--- src/rtl/hub75_pkg.sv ---
// Shared types, constants and width helpers for the HUB75 scan sequencer.
package hub75_pkg;

  localparam int unsigned COLS_PER_PANEL = 32;
  localparam int unsigned COL_W          = 8;

  typedef logic [2:0] scan_state_t;

  localparam scan_state_t S_IDLE     = 3'd0;
  localparam scan_state_t S_SHIFT_LO = 3'd1;
  localparam scan_state_t S_SHIFT_HI = 3'd2;
  localparam scan_state_t S_BLANK    = 3'd3;
  localparam scan_state_t S_LATCH    = 3'd4;
  localparam scan_state_t S_DISPLAY  = 3'd5;

  // Index width for n items, at least one bit.
  function automatic int unsigned idx_w(input int unsigned n);
    return (n > 1) ? $clog2(n) : 1;
  endfunction

  // Display timer width: holds the longest on-time (BASE_ON << (BPP-1)).
  function automatic int unsigned timer_w(input int unsigned base_on, input int unsigned bpp);
    return $clog2(base_on << (bpp - 1)) + 1;
  endfunction

endpackage

--- src/rtl/hub75_oe_timer.sv ---
// OE on-time down-counter: loaded with the plane weight, done_c flags the last on clock.
module hub75_oe_timer #(
  parameter int unsigned TW = 7
) (
  input  logic          clk,
  input  logic          rst_n,
  input  logic          load,
  input  logic [TW-1:0] load_val,
  input  logic          run,
  output logic          done_c
);

  logic [TW-1:0] cnt;

  always_ff @(posedge clk) begin
    if (!rst_n) begin
      cnt <= '0;
    end else if (load) begin
      cnt <= load_val;
    end else if (run && (cnt != '0)) begin
      cnt <= cnt - TW'(1);
    end
  end

  assign done_c = run && (cnt == TW'(1));

endmodule

--- src/rtl/hub75_scan_ctrl.sv ---
// HUB75 scan sequencer: shifts each row pair once per bit-plane, latches it and
// displays it for BASE_ON<<plane clocks (binary-code modulation).
module hub75_scan_ctrl
  import hub75_pkg::*;
#(
  parameter  int unsigned NUM_PANELS = 1,
  parameter  int unsigned ROW_PAIRS  = 8,
  parameter  int unsigned BPP        = 4,
  parameter  int unsigned BASE_ON    = 8,
  localparam int unsigned RA         = idx_w(ROW_PAIRS),
  localparam int unsigned PB         = idx_w(BPP)
) (
  input  logic                    clk,
  input  logic                    rst_n,
  input  logic                    enable,
  input  logic [COL_W-1:0]        col,
  input  logic                    colct_eq_max,
  output logic                    colct_clr,
  output logic                    colct_enb,
  output logic                    fb_rd_en,
  output logic [RA+PB+COL_W-1:0]  fb_addr,
  output logic                    sclk,
  output logic                    lat,
  output logic                    oe_n,
  output logic [RA-1:0]           row_addr,
  output logic [PB-1:0]           plane,
  output logic                    frame_done
);

  localparam int unsigned TW       = timer_w(BASE_ON, BPP);
  localparam int unsigned LAST_COL = NUM_PANELS * COLS_PER_PANEL - 1;

  scan_state_t   state, state_d;
  logic [RA-1:0] shift_row, shift_row_d, row_addr_d;
  logic [PB-1:0] plane_d;
  logic          sclk_d, lat_d, oe_n_d, fb_rd_en_d, colct_clr_d, colct_enb_d, frame_done_d;
  logic          shift_end_c, on_done_c, last_plane_c, last_row_c;
  logic [TW-1:0] on_time_c;

  // Also stop at the last column so a missed terminal flag cannot overrun the chain.
  assign shift_end_c  = colct_eq_max || (col >= COL_W'(LAST_COL));
  assign last_plane_c = (plane == PB'(BPP - 1));
  assign last_row_c   = (shift_row == RA'(ROW_PAIRS - 1));
  assign on_time_c    = TW'(BASE_ON) << plane;
  assign fb_addr      = {shift_row, plane, col};

  hub75_oe_timer #(.TW(TW)) u_oe_timer (
    .clk      (clk),
    .rst_n    (rst_n),
    .load     (state == S_LATCH),
    .load_val (on_time_c),
    .run      (state == S_DISPLAY),
    .done_c   (on_done_c)
  );

  // Next state, scan position and registered output values.
  always_comb begin
    state_d      = state;
    shift_row_d  = shift_row;
    row_addr_d   = row_addr;
    plane_d      = plane;
    frame_done_d = 1'b0;

    case (state)
      S_IDLE: begin
        if (enable) begin
          state_d     = S_SHIFT_LO;
          shift_row_d = '0;
          plane_d     = '0;
          row_addr_d  = '0;
        end
      end
      S_SHIFT_LO: state_d = S_SHIFT_HI;
      S_SHIFT_HI: begin
        if (shift_end_c) begin
          state_d    = S_BLANK;
          row_addr_d = shift_row;
        end else begin
          state_d = S_SHIFT_LO;
        end
      end
      S_BLANK: state_d = S_LATCH;
      S_LATCH: state_d = S_DISPLAY;
      S_DISPLAY: begin
        if (on_done_c) begin
          if (last_plane_c) begin
            plane_d      = '0;
            shift_row_d  = last_row_c ? '0 : shift_row + RA'(1);
            frame_done_d = last_row_c;
          end else begin
            plane_d = plane + PB'(1);
          end
          if (enable) begin
            state_d = S_SHIFT_LO;
          end else begin
            state_d     = S_IDLE;
            plane_d     = '0;
            shift_row_d = '0;
            row_addr_d  = '0;
          end
        end
      end
      default: state_d = S_IDLE;
    endcase

    sclk_d      = (state_d == S_SHIFT_HI);
    lat_d       = (state_d == S_LATCH);
    oe_n_d      = (state_d != S_DISPLAY);
    fb_rd_en_d  = (state_d == S_SHIFT_LO);
    colct_enb_d = (state_d == S_SHIFT_HI) && !shift_end_c;
    colct_clr_d = (state_d == S_IDLE) || ((state_d == S_SHIFT_HI) && shift_end_c);
  end

  always_ff @(posedge clk) begin
    if (!rst_n) begin
      state      <= S_IDLE;
      shift_row  <= '0;
      row_addr   <= '0;
      plane      <= '0;
      sclk       <= 1'b0;
      lat        <= 1'b0;
      oe_n       <= 1'b1;
      fb_rd_en   <= 1'b0;
      colct_clr  <= 1'b1;
      colct_enb  <= 1'b0;
      frame_done <= 1'b0;
    end else begin
      state      <= state_d;
      shift_row  <= shift_row_d;
      row_addr   <= row_addr_d;
      plane      <= plane_d;
      sclk       <= sclk_d;
      lat        <= lat_d;
      oe_n       <= oe_n_d;
      fb_rd_en   <= fb_rd_en_d;
      colct_clr  <= colct_clr_d;
      colct_enb  <= colct_enb_d;
      frame_done <= frame_done_d;
    end
  end

endmodule

--- config.mk ---
export PLATFORM = ihp-sg13g2
export DESIGN_NAME = hub75_scan_ctrl
export DESIGN_NICKNAME = d
export VERILOG_FILES = /design/src/rtl/hub75_pkg.sv /design/src/rtl/hub75_oe_timer.sv /design/src/rtl/hub75_scan_ctrl.sv
export SDC_FILE = /design/constraint.sdc
export NUM_CORES = 1
export LEC_CHECK = 0
export ABC_AREA = 1
export BUFFER_PORTS_ARGS = -buffer_cell sg13g2_buf_2
export CORE_MARGIN = 25
export CORE_UTILIZATION = 58
export CTS_CLUSTER_SIZE = 8
export DETAILED_ROUTE_END_ITERATION = 10
export GPL_TIMING_DRIVEN = 0
export PLACE_DENSITY = 0.86
export SYNTH_ARGS = -nofsm -noshare
export SYNTH_HDL_FRONTEND = slang
export SYNTH_SLANG_ARGS = --single-unit
--- constraint.sdc ---
create_clock -name clk -period 1.6 [get_ports clk]
set_input_delay 0.32 -clock clk [delete_from_list [all_inputs] [get_ports clk]]
set_output_delay 0.32 -clock clk [all_outputs]
set_load 0.02 [all_outputs]
# Word level (Yosys, flattened, before mapping)
# Cells that the tools add are included.
# W data, S select, Z words.
# totals
latchBits	0
output_inout_bits	25
input_bits	12
ff_bits	25
mem_count	0
romBits	0
wordCells	73
ramBits	0
# op_classes
mul	0
n_addsub	3
magnitude_cmp	1
shifts	1
eq_ne	17
n_mux	22
reduce_logical	17
n_bitwise	0
div	0
# op_table
op	n
$mux W3	10
$pmux W3 S6	1
$mux W7	2
$eq A3 B3 Y1 const B	4
$mux W2	5
$eq A3 B2 Y1 const B	3
$pmux W3 S3	1
$ge A8 B5 Y1 const B	1
$ne A2 B2 Y1 const B	4
$reduce_and A4 Y1	2
$eq A7 B1 Y1 const B	1
$reduce_bool A7 Y1	1
$shl A4 B2 Y7 const A	1
$sub A7 B1 Y7 const B	1
$eq A3 B1 Y1 const B	2
$logic_not A3 Y1	2
$ne A3 B3 Y1 const B	2
$pmux W3 S2	1
$reduce_and A5 Y1	1
$logic_and A1 B1 Y1	4
$pmux W2 S2	1
$reduce_bool A2 Y1	2
$add A3 B1 Y3 const B	1
$reduce_and A3 Y1	1
other kinds (6)	7

# Longest topological paths before layout
# Gate-level depths: netlist of the first run.
# logic_depth
ltp_word	7
ltp_mapped	9
depth_no_buf	9

# Modules after synthesis
# From an unflattened synthesis of the first run, not the netlist that was laid out.
# hier_totals
hier_cells	199
area_unflattened_um2	2640.0
# by_module_without_submodules
mod	seq_area_each_um2	cells_per_inst	area_each_um2	instances
hub75_scan_ctrl	881.8	126	1741.8	1
hub75_oe_timer	342.9	73	898.1	1

# Worst setup path after synthesis of the first run
# No wires, ideal clock.
# synth_timing
kind	input -> register
from	in col[1]
to	reg row_addr[0]
required_time_ns	1.479
n_path_buf	0
setup_time_ns	0.121
t_arrival_ns	0.877
path_slack_ns	0.603
stages	7
path_cell_list	nand3_1 -> o21ai_1 -> nand2_1 -> nand2_1 -> and2_1 -> nor2_1 -> nor2_1
# synth_via
elab_chain_cells	4
# synth_rtl
item	line_no	source
from (decl)	hub75_scan_ctrl.sv:16	input logic [COL_W-1:0] col,
$ge A8 B5 Y1	hub75_scan_ctrl.sv:41	assign shift_end_c = colct_eq_max || (col >= COL_W'(LAST_COL));
$logic_or A1 B1 Y1	hub75_scan_ctrl.sv:41	
$ne A2 B2 Y1 (no source line)	n/a	
$reduce_and A5 Y1 (no source line)	n/a	
to (signal assigned)	hub75_scan_ctrl.sv:130	row_addr <= row_addr_d;
to (decl)	hub75_scan_ctrl.sv:25	output logic [RA-1:0] row_addr,
# Every way passes these cells.
# A chain may end at the register's enable or synchronous reset.

# Worst setup path after layout of the first run
# layout_timing
from	reg u_oe_timer.cnt[0]
to	reg row_addr[1]
# layout_via
elab_chain_cells	4
# layout_rtl
item	line_no	source
from (decl)	hub75_oe_timer.sv:13	logic [TW-1:0] cnt;
from (signal assigned)	hub75_oe_timer.sv:19	cnt <= load_val;
from (signal assigned)	hub75_oe_timer.sv:21	cnt <= cnt - TW'(1);
$eq A7 B1 Y1	hub75_oe_timer.sv:25	assign done_c = run && (cnt == TW'(1));
$logic_and A1 B1 Y1	hub75_oe_timer.sv:25	
$ne A2 B2 Y1 (no source line)	n/a	
$reduce_and A5 Y1 (no source line)	n/a	
# Every way passes these cells.

==> metrics.txt, run 1 <==
status=complete, no violations; clock tree buffer depth=2; highest net fanout along the worst path=5; diodes inserted=0; length of the first detailed-routing pass in iterations=4; last weighted congestion value of the routability-driven placer=~0.57; chip height=116 um; cts-stage hold buffer count=0; max incr delay on CP=0.25 ns; cell depth of the worst setup path=9; Worst Setup Slack, final=0.413 ns; post-cts gate resize count=0; FF+latch area=~0.0012 mm2; Sw Ratio=a little over a fifth; CTS tree=built; Buffers on Ports=36; die span in x=roughly 120 um; Avg WL per Cell=~17 um; post-synthesis register bit count=25; Vias/cell=~4.8; area of the placeable core=between 0.004 and 0.005 mm2; sort of element at the end of the critical path=flop; # DRC=0; headroom to the max-slew limit=around 85%; Internal Pwr Total=between 1 and 1.5 mW; Metal3 usage in global routing=7.54%; maximum achievable frequency=between 800 and 900 MHz; hold depth=3; Post-Synthesis Mean Instance Area=13.0 um2; detailed-route via count=1282; GR Util Metal2=between 10% and 20%; Synth area leader=sg13g2_dfrbpq_1; aggregate global-route resource usage=approximately 4.9%; cells after synthesis=~200; Critical Path, Cell by Cell=inv_1 > nor2_1 > nand2_1 > nor2_1 > nor2b_1 > nor3_1 > and2_1 > nor2_1 > nor2_1; DRT antenna net count=0; commonest cells in the netlist=42 x sg13g2_nand2_1, 30 x sg13g2_nor2_1, 25 x sg13g2_dfrbpq_1; dominant cell type by count on the critical path=sg13g2_nor2_1; sinks on the clock net=25; Worst Path Required=around 1.7 ns; fill cell instance count of the final layout=roughly 240; Worst Clk Skew=between 0.006 and 0.007 ns; leakage power figure=~76 nW; number of setup buffers added after CTS=0; post-route minimum period=about 1.2 ns; WL final=~4.6 mm; kind of start point of the critical path=flop; inserted tap cell count=0; antenna violations before repair=0; Final Hold Fails=0; pre-CTS setup slack=roughly 0.39 ns; Finish-stage setup viols=0; Area contributors post-synth=sg13g2_dfrbpq_1 48%, sg13g2_nand2_1 12%, sg13g2_nor2_1 8.5%; CP bufs+invs=1; number of buffers added by the clock tree synthesis step=5; area of the multi-input gates=between 0.001 and 0.0015 mm2; total grt overflow=0; number of rows created at floorplan=17; RSZ-0062 raised after global routing=false; IO Pins=37; ratio of cells with drive above 1 in the final layout=between 15 and 20%; hpwl dp=around 3.8 mm; Reg2Reg Depth=9; clock transition time at the flip-flop clock pins of the worst setup and hold paths=0.07 ns; gate family responsible for the most delay along the worst path=simple AND/OR/NAND/NOR gates; max-capacitance violation count=0; Initial DRC Count=between 90 and 100; slowest stage cell on the critical path=sg13g2_dfrbpq_1; clock latency at the later pin of the worst-skew pair=0.21 ns; signed area change from the synthesized netlist to the final layout=22.2%; busiest metal layer after global routing=Metal2; Hold Crit Class=input port to flop; total die area=0.0136 mm2; area of the mapped netlist=0.00256 mm2; net count of the finished layout=277; combinational share of power=around 15%; share of the yosys chip area belonging to registers=a little under half; wire length of the first global-routing pass=7.54 mm; Worst-Margin Slew=roughly 0.38 ns; maximum number of pins on one net before global-route repair=9; arrival time worst endpoint=between 1 and 1.5 ns; via count of the first global-routing pass=1290; most common flop cell mapped by yosys=sg13g2_dfrbpq_1; clk root buf=sg13g2_buf_2; pins over their fanout limit=0; total net switching power=270 uW; area share of the largest cell type after synthesis=~48%; setup total negative slack=0 ns; proportion of power drawn by the clock network=between 10% and 20%; Pwr per Cell Area=413 mW/mm2; most numerous cell in the Yosys netlist=sg13g2_nand2_1; Initial Util=around three fifths; critical setup path kind=flop to flop; sequential share of power=between 60% and 70%; H-Tree Level Count=2; Max Slew Vio Count=0; largest vdd supply drop=5420 uV; final worst path period share=around three quarters; Metal4 capacity usage during global routing=0%; Yosys warnings=1; count of unique library cells instantiated by Yosys=21
## metrics by stage
stage	instances	hold slack, ns	area (um2)	util [%]	total power [mW]
after floorplan	221	0.298	2740	-	1.05
final	266	0.313	3130	74.2	1.29
after global placement	257	0.296	3060	72.5	1.11
after global routing	266	0.311	3130	74.2	1.35
after detailed placement	258	0.298	3070	72.7	1.11
after CTS	266	0.313	3130	74.2	1.30
## flip-flops by register name (all words and copies together), names as in the netlist
| signal | flops |
|---|---|
| oe_n | 1 |
| sclk | 1 |
| frame_done | 1 |
| state | 3 |
| fb_rd_en | 1 |
| shift_row | 3 |
| colct_clr | 1 |
| plane | 2 |
| row_addr | 3 |
| lat | 1 |
| u_oe_timer.cnt | 7 |
| colct_enb | 1 |
## cell type report
class	instances	share of cell area, %
buffer	12	2.84
clock buffer	5	1.45
clock inverter	3	0.521
inverter	26	4.75
multi-input combinational	133	34.9
sequential	25	39.1
tie	25	5.79
timing repair buffer	37	10.7
## cells in the final DEF, fill, tap and decap left out, drive strengths merged, types with 4 or more instances in the layout
| cell type | count |
|---|---|
| nor2 | 31 |
| o21ai | 7 |
| tiehi | 25 |
| dfrbpq | 25 |
| nand3 | 14 |
| nand2 | 42 |
| nor3 | 11 |
| and2 | 4 |
| a21oi | 15 |
| inv | 29 |
| buf | 54 |
## worst min-delay path: stages
cell and delay, ns:
sg13g2_buf_2 0.09, sg13g2_nand2_1 0.05, sg13g2_nor2_1 0.04
## logic make-up (layout without fill, tap and decap cells)
family	Yosys count	count (layout)	share of synthesized area (%)
xor gates and xnor gates	1	1	0.566
AOI/OAI and AO/OA	23	23	8.21
and+or+nand+nor	109	109	33.9
other	1	25	0.283
DFF	25	25	47.8
buffers and inverters	38	83	9.27
## path summary, 6_finish.rpt
kind              slack (ns)                      startpoint                   endpoint
setup / recovery        0.41  u_oe_timer.cnt[0]$_SDFFE_PN0P_   row_addr[1]$_SDFFE_PN0P_
hold reg to reg         0.32        row_addr[0]$_SDFFE_PN0P_   row_addr[0]$_SDFFE_PN0P_
setup reg to reg        0.41  u_oe_timer.cnt[0]$_SDFFE_PN0P_   row_addr[1]$_SDFFE_PN0P_
hold / removal          0.31                           rst_n  shift_row[0]$_SDFFE_PN0P_
## power by group through the flow
stage	sequential, mW	combinational [mW]	clock [mW]
after floorplan	0.927	0.121	0
after global placement	0.913	0.196	0
after detailed placement	0.913	0.201	0
after CTS	0.895	0.202	0.206
after global routing	0.895	0.228	0.229
final	0.895	0.200	0.200
## layer usage
metal	wire length [um]	share of wire, %	vias to the layer above
Metal5	0	0	-
Metal4	47	1.0	0
Metal3	2050	45	14
Metal2	2500	54	526
Metal1	-	-	742
No activity file was read; power rests on OpenSTA's default activity.
==> run 2: changes to the inputs <==
- ABC_AREA: 1 -> 0
- CORE_UTILIZATION: 58 -> 54
- PLACE_DENSITY: 0.86 -> 0.81
- clock period: 1.6 -> 1.15 ns (I/O delays scaled with it)
==> metrics.txt, run 2 <==
die span in x=118 um (+1.7%); diodes inserted=0 (unchanged); area of the placeable core=0.00435 mm2 (+2.9%); Hold WS=0.265 ns (-0.0479 ns); clock latency at the later pin of the worst-skew pair=0.20 ns (about the same); highest net fanout along the worst path=5 (unchanged); area share of the largest cell type after synthesis=48.5% (+0.69 points); status=complete, no violations; Worst-Margin Slew=0.231 ns (-0.148 ns); RSZ-0062 raised after global routing=true; pins over their fanout limit=0 (unchanged); total grt overflow=0 (unchanged); setup total negative slack=0 ns (unchanged); arrival time worst endpoint=1.18 ns (-0.09 ns); CTS tree=built; max incr delay on CP=0.22 ns (-0.03 ns); Max Slew Vio Count=0 (unchanged); Pwr per Cell Area=500 mW/mm2 (+21%); DRT antenna net count=0 (unchanged); chip height=118 um (+1.7%); GR Util Metal2=15.4% (+3.0 points); total die area=0.0140 mm2 (+3.3%); cts-stage hold buffer count=0 (unchanged); area share of xor/xnor cells in the synthesized design=0% (-0.57 points); Vias/cell=5.57 (+15%); utilization of the core after routing=75.5% (+1.4 points); Area contributors post-synth=sg13g2_dfrbpq_1 48%, sg13g2_a21oi_1 6.5%, sg13g2_nor2_1 4.6%; cells after synthesis=164 (-17%); dpl cell area=0.00307 mm2 (unchanged); area fraction in compound gates after synthesis=14.4% (+6.2 points); slowest stage cell on the critical path=sg13g2_dfrbpq_2; length of the first detailed-routing pass in iterations=4 (unchanged); hpwl dp=4.30 mm (+12%); clock tree buffer depth=2 (unchanged); Worst Path Required=1.23 ns (-0.46 ns); post-route minimum period=1.10 ns (-0.0891 ns); most common cell after layout, fill and taps aside=sg13g2_buf_2; Critical Path, Cell by Cell=nor4_2 > nand3_1 > o21ai_1 > buf_2 > a221oi_1; count of unique library cells instantiated by Yosys=26 (+24%); Buffers on Ports=36 (unchanged); Final Hold Fails=0 (unchanged); Metal4 capacity usage during global routing=0% (unchanged); Yosys warnings=1 (unchanged); simple-gate share of the synthesized area=26.9% (-7.0 points); number of placed instances, taps included=230 (-11%); aggregate global-route resource usage=5.54% (+0.68 points); final worst path period share=95.4% (+21 points); post-synthesis register bit count=25 (unchanged); Metal3 usage in global routing=7.65% (+0.12 points); via count of the first global-routing pass=1373 (+6.4%); commonest non-fill, non-tap cells in the layout=45 x sg13g2_buf_2, 27 x sg13g2_buf_1, 25 x sg13g2_tiehi; sinks on the clock net=25 (unchanged); Post-Synthesis Mean Instance Area=15.4 um2 (+18%); Initial DRC Count=121 (+29%); last weighted congestion value of the routability-driven placer=0.491 (-13%); reg-to-reg slack, setup=0.05 ns (-0.36 ns); maximum achievable frequency=911 MHz (+8.1%); commonest cells in the netlist=25 x sg13g2_dfrbpq_1, 18 x sg13g2_a21oi_1, 16 x sg13g2_nor2_1; clock transition time at the flip-flop clock pins of the worst setup and hold paths=0.08 ns (about the same); signed area change from the synthesized netlist to the final layout=29.9%; Cell Count, Final, Fillers Out=251 (-5.6%); dominant combinational cell family by area after synthesis=simple AND/OR/NAND/NOR gates; number of buffers added by the clock tree synthesis step=5 (unchanged); WL final=5.61 mm (+22%); busiest metal layer after global routing=Metal2; Synth area leader=sg13g2_dfrbpq_1; share of the yosys chip area belonging to registers=48.5% (+0.69 points); headroom to the max-slew limit=90.8% (+5.9 points); register ranked first by flip-flop count=u_oe_timer.cnt; flip-flop count of the largest register after layout=7 (unchanged); maximum number of pins on one net before global-route repair=9 (unchanged); leakage power figure=82.4 nW (+8.6%); ratio of cells with drive above 1 in the final layout=23.5% (+6.2 points); Post-Layout Inst Area=0.00328 mm2 (+4.8%); max-capacitance violation count=0 (unchanged); H-Tree Level Count=2 (unchanged); # DRC=0 (unchanged); IO Pins=37 (unchanged); pre-CTS setup slack=-0.168 ns (-0.558 ns); clk root buf=sg13g2_buf_2; most numerous cell in the Yosys netlist=sg13g2_dfrbpq_1; net count of the finished layout=262 (-5.4%); Worst Setup Slack, final=0.0524 ns (-0.361 ns); kind of start point of the critical path=flop; post-synthesis mux area share=3.59% (+3.6 points); number of rows created at floorplan=17 (unchanged); most common flop cell mapped by yosys=sg13g2_dfrbpq_1; Initial Util=58.1% (-2.6 points); largest vdd supply drop=4810 uV (-11%); Avg WL per Cell=22.4 um (+30%); post-layout total power=1.64 mW (+27%); wire length of the first global-routing pass=8.76 mm (+16%); sort of element at the end of the critical path=flop; detailed-route via count=1397 (+9.0%); Finish-stage setup viols=0 (unchanged); area of the mapped netlist=0.00253 mm2 (-1.4%); critical setup path kind=flop to flop; Worst Clk Skew=0.0113 ns (+0.00489 ns); antenna violations before repair=0 (unchanged); Hold Crit Class=input port to flop; inserted tap cell count=0 (unchanged)
## run 2: cell types whose count changed after synthesis, sizes merged, moves of 4 or more
cell / previous run / this run
mux2: 0 / 5
inv: 26 / 12
a221oi: 0 / 5
nor4: 1 / 5
nand2: 42 / 11
nand3: 14 / 8
nor2: 31 / 16
## run 2: cells by family (layout without fill, tap and decap cells)
| kind of cell | after synthesis | count (layout) |
|---|---|---|
| multiplexers | 5 | 5 |
| buffers and inverters | 25 | 88 |
| flip-flops | 25 | 25 |
| AND/OR/NAND/NOR | 72 | 72 |
| other | 1 | 25 |
| AO/OA/AOI/OAI | 36 | 36 |
## run 2: power by group
group | switching, mW | internal [mW]
registers | 0.00981 | 1.18
logic | 0.101 | 0.0659
clock network | 0.184 | 0.0955
total | 0.295 | 1.35
## run 2: layout make-up
cell class,count,area (um2)
Clock buffer,5,45.4
Inverter,12,65.3
Multi-Input combinational cell,113,1160
Tie cell,25,181
Fill cell,203,1070
Buffer,12,87.1
Sequential cell,25,1240
Timing Repair Buffer,56,495
Clock inverter,3,16.3
## run 2: worst paths after layout
| check | from | end | depth (start not counted) |
|---|---|---|---|
| hold / removal | rst_n | state[1]$_SDFF_PN0_ | 3 |
| setup / recovery | u_oe_timer.cnt[3]$_SDFFE_PN0P_ | shift_row[2]$_SDFFE_PN0P_ | 5 |
| hold reg to reg | u_oe_timer.cnt[3]$_SDFFE_PN0P_ | u_oe_timer.cnt[3]$_SDFFE_PN0P_ | 2 |
| setup reg to reg | u_oe_timer.cnt[3]$_SDFFE_PN0P_ | shift_row[2]$_SDFFE_PN0P_ | 5 |
## run 2: metal layers
layer	vias to the layer above	wire length, um
Metal5	-	0
Metal4	0	279
Metal3	53	2140
Metal2	606	3200
Metal1	738	-
## run 2: repair_timing
item / CTS / global route
pin swaps: 3 / 6
endpoints found under the hold margin: 0 / 0
gates resized for setup: 4 / 10
setup buffers: 8 / 8
setup endpoints to repair: 10 / 16
## run 2: critical path: cells and delay by family, from the launching register on
| kind | cells | cell delay [ns] |
|---|---|---|
| AO/OA/AOI/OAI | 2 | 0.22 |
| buffers and inverters | 1 | 0.12 |
| flip-flops | 1 | 0.22 |
| AND/OR/NAND/NOR | 2 | 0.41 |
==> run 3: changes to the inputs <==
- CELL_PAD_IN_SITES_DETAIL_PLACEMENT: unset -> 0
- CELL_PAD_IN_SITES_GLOBAL_PLACEMENT: unset -> 2
- CORE_UTILIZATION: 54 -> 30
- PLACE_DENSITY: 0.81 -> unset
- PLACE_DENSITY_LB_ADDON: unset -> 0.1
==> metrics.txt, run 3 (synthesis gave the netlist of run 2 again) <==
status=complete, no violations; clock transition time at the flip-flop clock pins of the worst setup and hold paths=0.05 ns (-0.03 ns); maximum achievable frequency=908 MHz (-0.33%); signed area change from the synthesized netlist to the final layout=30.7%; number of placed instances, taps included=230 (unchanged); clock latency at the later pin of the worst-skew pair=0.20 ns (about the same); total grt overflow=0 (unchanged); Avg WL per Cell=23.1 um (+3.5%); Worst Path Required=1.23 ns (about the same); Post-Layout Inst Area=0.00330 mm2 (+0.61%); Max Slew Vio Count=0 (unchanged); inserted tap cell count=0 (unchanged); via count of the first global-routing pass=1318 (-4.0%); dpl cell area=0.00307 mm2 (unchanged); Metal3 wirelength from detailed routing=2.29 mm (+6.9%); IO Pins=37 (unchanged); setup total negative slack=0 ns (unchanged); net count of the finished layout=262 (unchanged); die span in x=142 um (+20%); hpwl dp=4.58 mm (+6.5%); Buffers on Ports=36 (unchanged); largest vdd supply drop=2830 uV (-41%); proportion of power drawn by the clock network=21.0% (+4.0 points); Worst Clk Skew=0.00302 ns (-0.00824 ns); Cell Count, Final, Fillers Out=251 (unchanged); flip-flop count of the largest register after layout=7 (unchanged); Initial DRC Count=50 (-59%); DRT antenna net count=0 (unchanged); # DRC=0 (unchanged); detailed-route via count=1340 (-4.1%); area of the placeable core=0.00793 mm2 (+82%); Initial Util=31.9% (-26 points); arrival time worst endpoint=1.18 ns (about the same); RSZ-0062 raised after global routing=true; clk root buf=sg13g2_buf_4; kind of start point of the critical path=flop; FF+latch area=0.00124 mm2 (unchanged); WL final=5.81 mm (+3.5%); number of rows created at floorplan=23 (+6); Metal2 Routed Length=3.39 mm (+6.1%); total net switching power=307 uW (+3.9%); utilization of the core after routing=41.7% (-34 points); Sw Ratio=17.7% (-0.31 points); wire length of the first global-routing pass=8.57 mm (-2.1%); number of buffers added by the clock tree synthesis step=5 (unchanged); chip height=142 um (+20%); max-capacitance violation count=0 (unchanged); diodes inserted=0 (unchanged); most common cell after layout, fill and taps aside=sg13g2_buf_2; final worst path period share=95.8% (+0.32 points); sort of element at the end of the critical path=flop; length of the first detailed-routing pass in iterations=4 (unchanged); Metal4 WL=131 um (-53%); H-Tree Level Count=2 (unchanged); area of the multi-input gates=0.00115 mm2 (-0.63%); Worst-Margin Slew=0.220 ns (-0.0107 ns); Hold Crit Class=input port to flop; aggregate global-route resource usage=3.97% (-1.6 points); commonest non-fill, non-tap cells in the layout=40 x sg13g2_buf_2, 27 x sg13g2_buf_1, 25 x sg13g2_tiehi; CTS tree=built; register ranked first by flip-flop count=u_oe_timer.cnt; last weighted congestion value of the routability-driven placer=0.483 (-1.5%); sinks on the clock net=25 (unchanged); combinational share of power=9.7% (-0.5 points); total die area=0.0201 mm2 (+43%); post-route minimum period=1.10 ns (+0.00368 ns); pins over their fanout limit=0 (unchanged); sequential share of power=69.3% (-3.5 points); clock tree buffer depth=2 (unchanged); leakage power figure=296 nW (+260%); Internal Pwr Total=1.43 mW (+6.2%); Vias/cell=5.34 (-4.1%); Pwr per Cell Area=525 mW/mm2 (+5.1%); critical setup path kind=flop to flop; fill cell instance count of the final layout=528 (+160%); ratio of cells with drive above 1 in the final layout=23.5% (unchanged); Final Hold Fails=0 (unchanged); maximum number of pins on one net before global-route repair=9 (unchanged); antenna violations before repair=0 (unchanged); highest net fanout along the worst path=4 (-1); headroom to the max-slew limit=91.2% (+0.43 points); Finish-stage setup viols=0 (unchanged)
[run 3: worst paths after layout]
| check | end | cells past startpoint | startpoint | slack, ns |
|---|---|---|---|---|
| setup / recovery | u_oe_timer.cnt[1]$_SDFFE_PN0P_ | 6 | u_oe_timer.cnt[2]$_SDFFE_PN0P_ | 0.05 |
| setup reg to reg | u_oe_timer.cnt[1]$_SDFFE_PN0P_ | 6 | u_oe_timer.cnt[2]$_SDFFE_PN0P_ | 0.05 |
| hold reg to reg | u_oe_timer.cnt[3]$_SDFFE_PN0P_ | 2 | u_oe_timer.cnt[3]$_SDFFE_PN0P_ | 0.33 |
| hold / removal | sclk$_SDFF_PN0_ | 3 | rst_n | 0.27 |
[run 3: metrics by stage]
step | hold WS [ns] | setup slack, ns | total power [mW]
floorplan | 0.295 | 0.0973 | 1.31
global placement | 0.319 | -0.174 | 1.37
detailed placement | 0.330 | -0.219 | 1.38
CTS | 0.269 | 0.00644 | 1.75
global route | 0.278 | -0.00546 | 1.81
finish | 0.271 | 0.0487 | 1.74
[run 3: area by class of cell]
type                            count  area share (%)
Sequential cell                    25            37.4
Multi-Input combinational cell    113            34.8
Timing Repair Buffer               56            15.0
Tie cell                           25            5.49
Buffer                             12            2.64
Clock buffer                        5            2.20
Inverter                           12            1.98
Clock inverter                      3           0.494
[run 3: critical path: stages (launching register included)]
cell             delay (ns)
sg13g2_dfrbpq_2        0.21
sg13g2_nor4_2          0.22
sg13g2_buf_1           0.12
sg13g2_buf_1           0.08
sg13g2_and2_1          0.10
sg13g2_or3_1           0.10
sg13g2_mux2_1          0.16
[run 3: power by group through the flow]
stage                     combinational (mW)  clock, mW  sequential, mW
after floorplan                       0.0913          0            1.22
after global placement                 0.155          0            1.22
after detailed placement               0.160          0            1.22
after CTS                              0.165      0.385            1.20
after global routing                   0.187      0.417            1.20
final                                  0.168      0.365            1.20
[run 3: per-layer routing]
layer	GRT usage, %	up-vias	part of all wire, %
Metal4	0	0	2.3
Metal3	5.85	29	39
Metal1	-	741	-
Metal2	10.6	570	58
Metal5	0	-	0
[run 3: timing repair]
item | CTS | global route
pin swaps | 3 | 6
setup buffers | 6 | 8
hold buffers | 0 | 0
gates cloned | 0 | 0
gates resized for setup | 4 | 9
setup endpoints to repair | 10 | 14
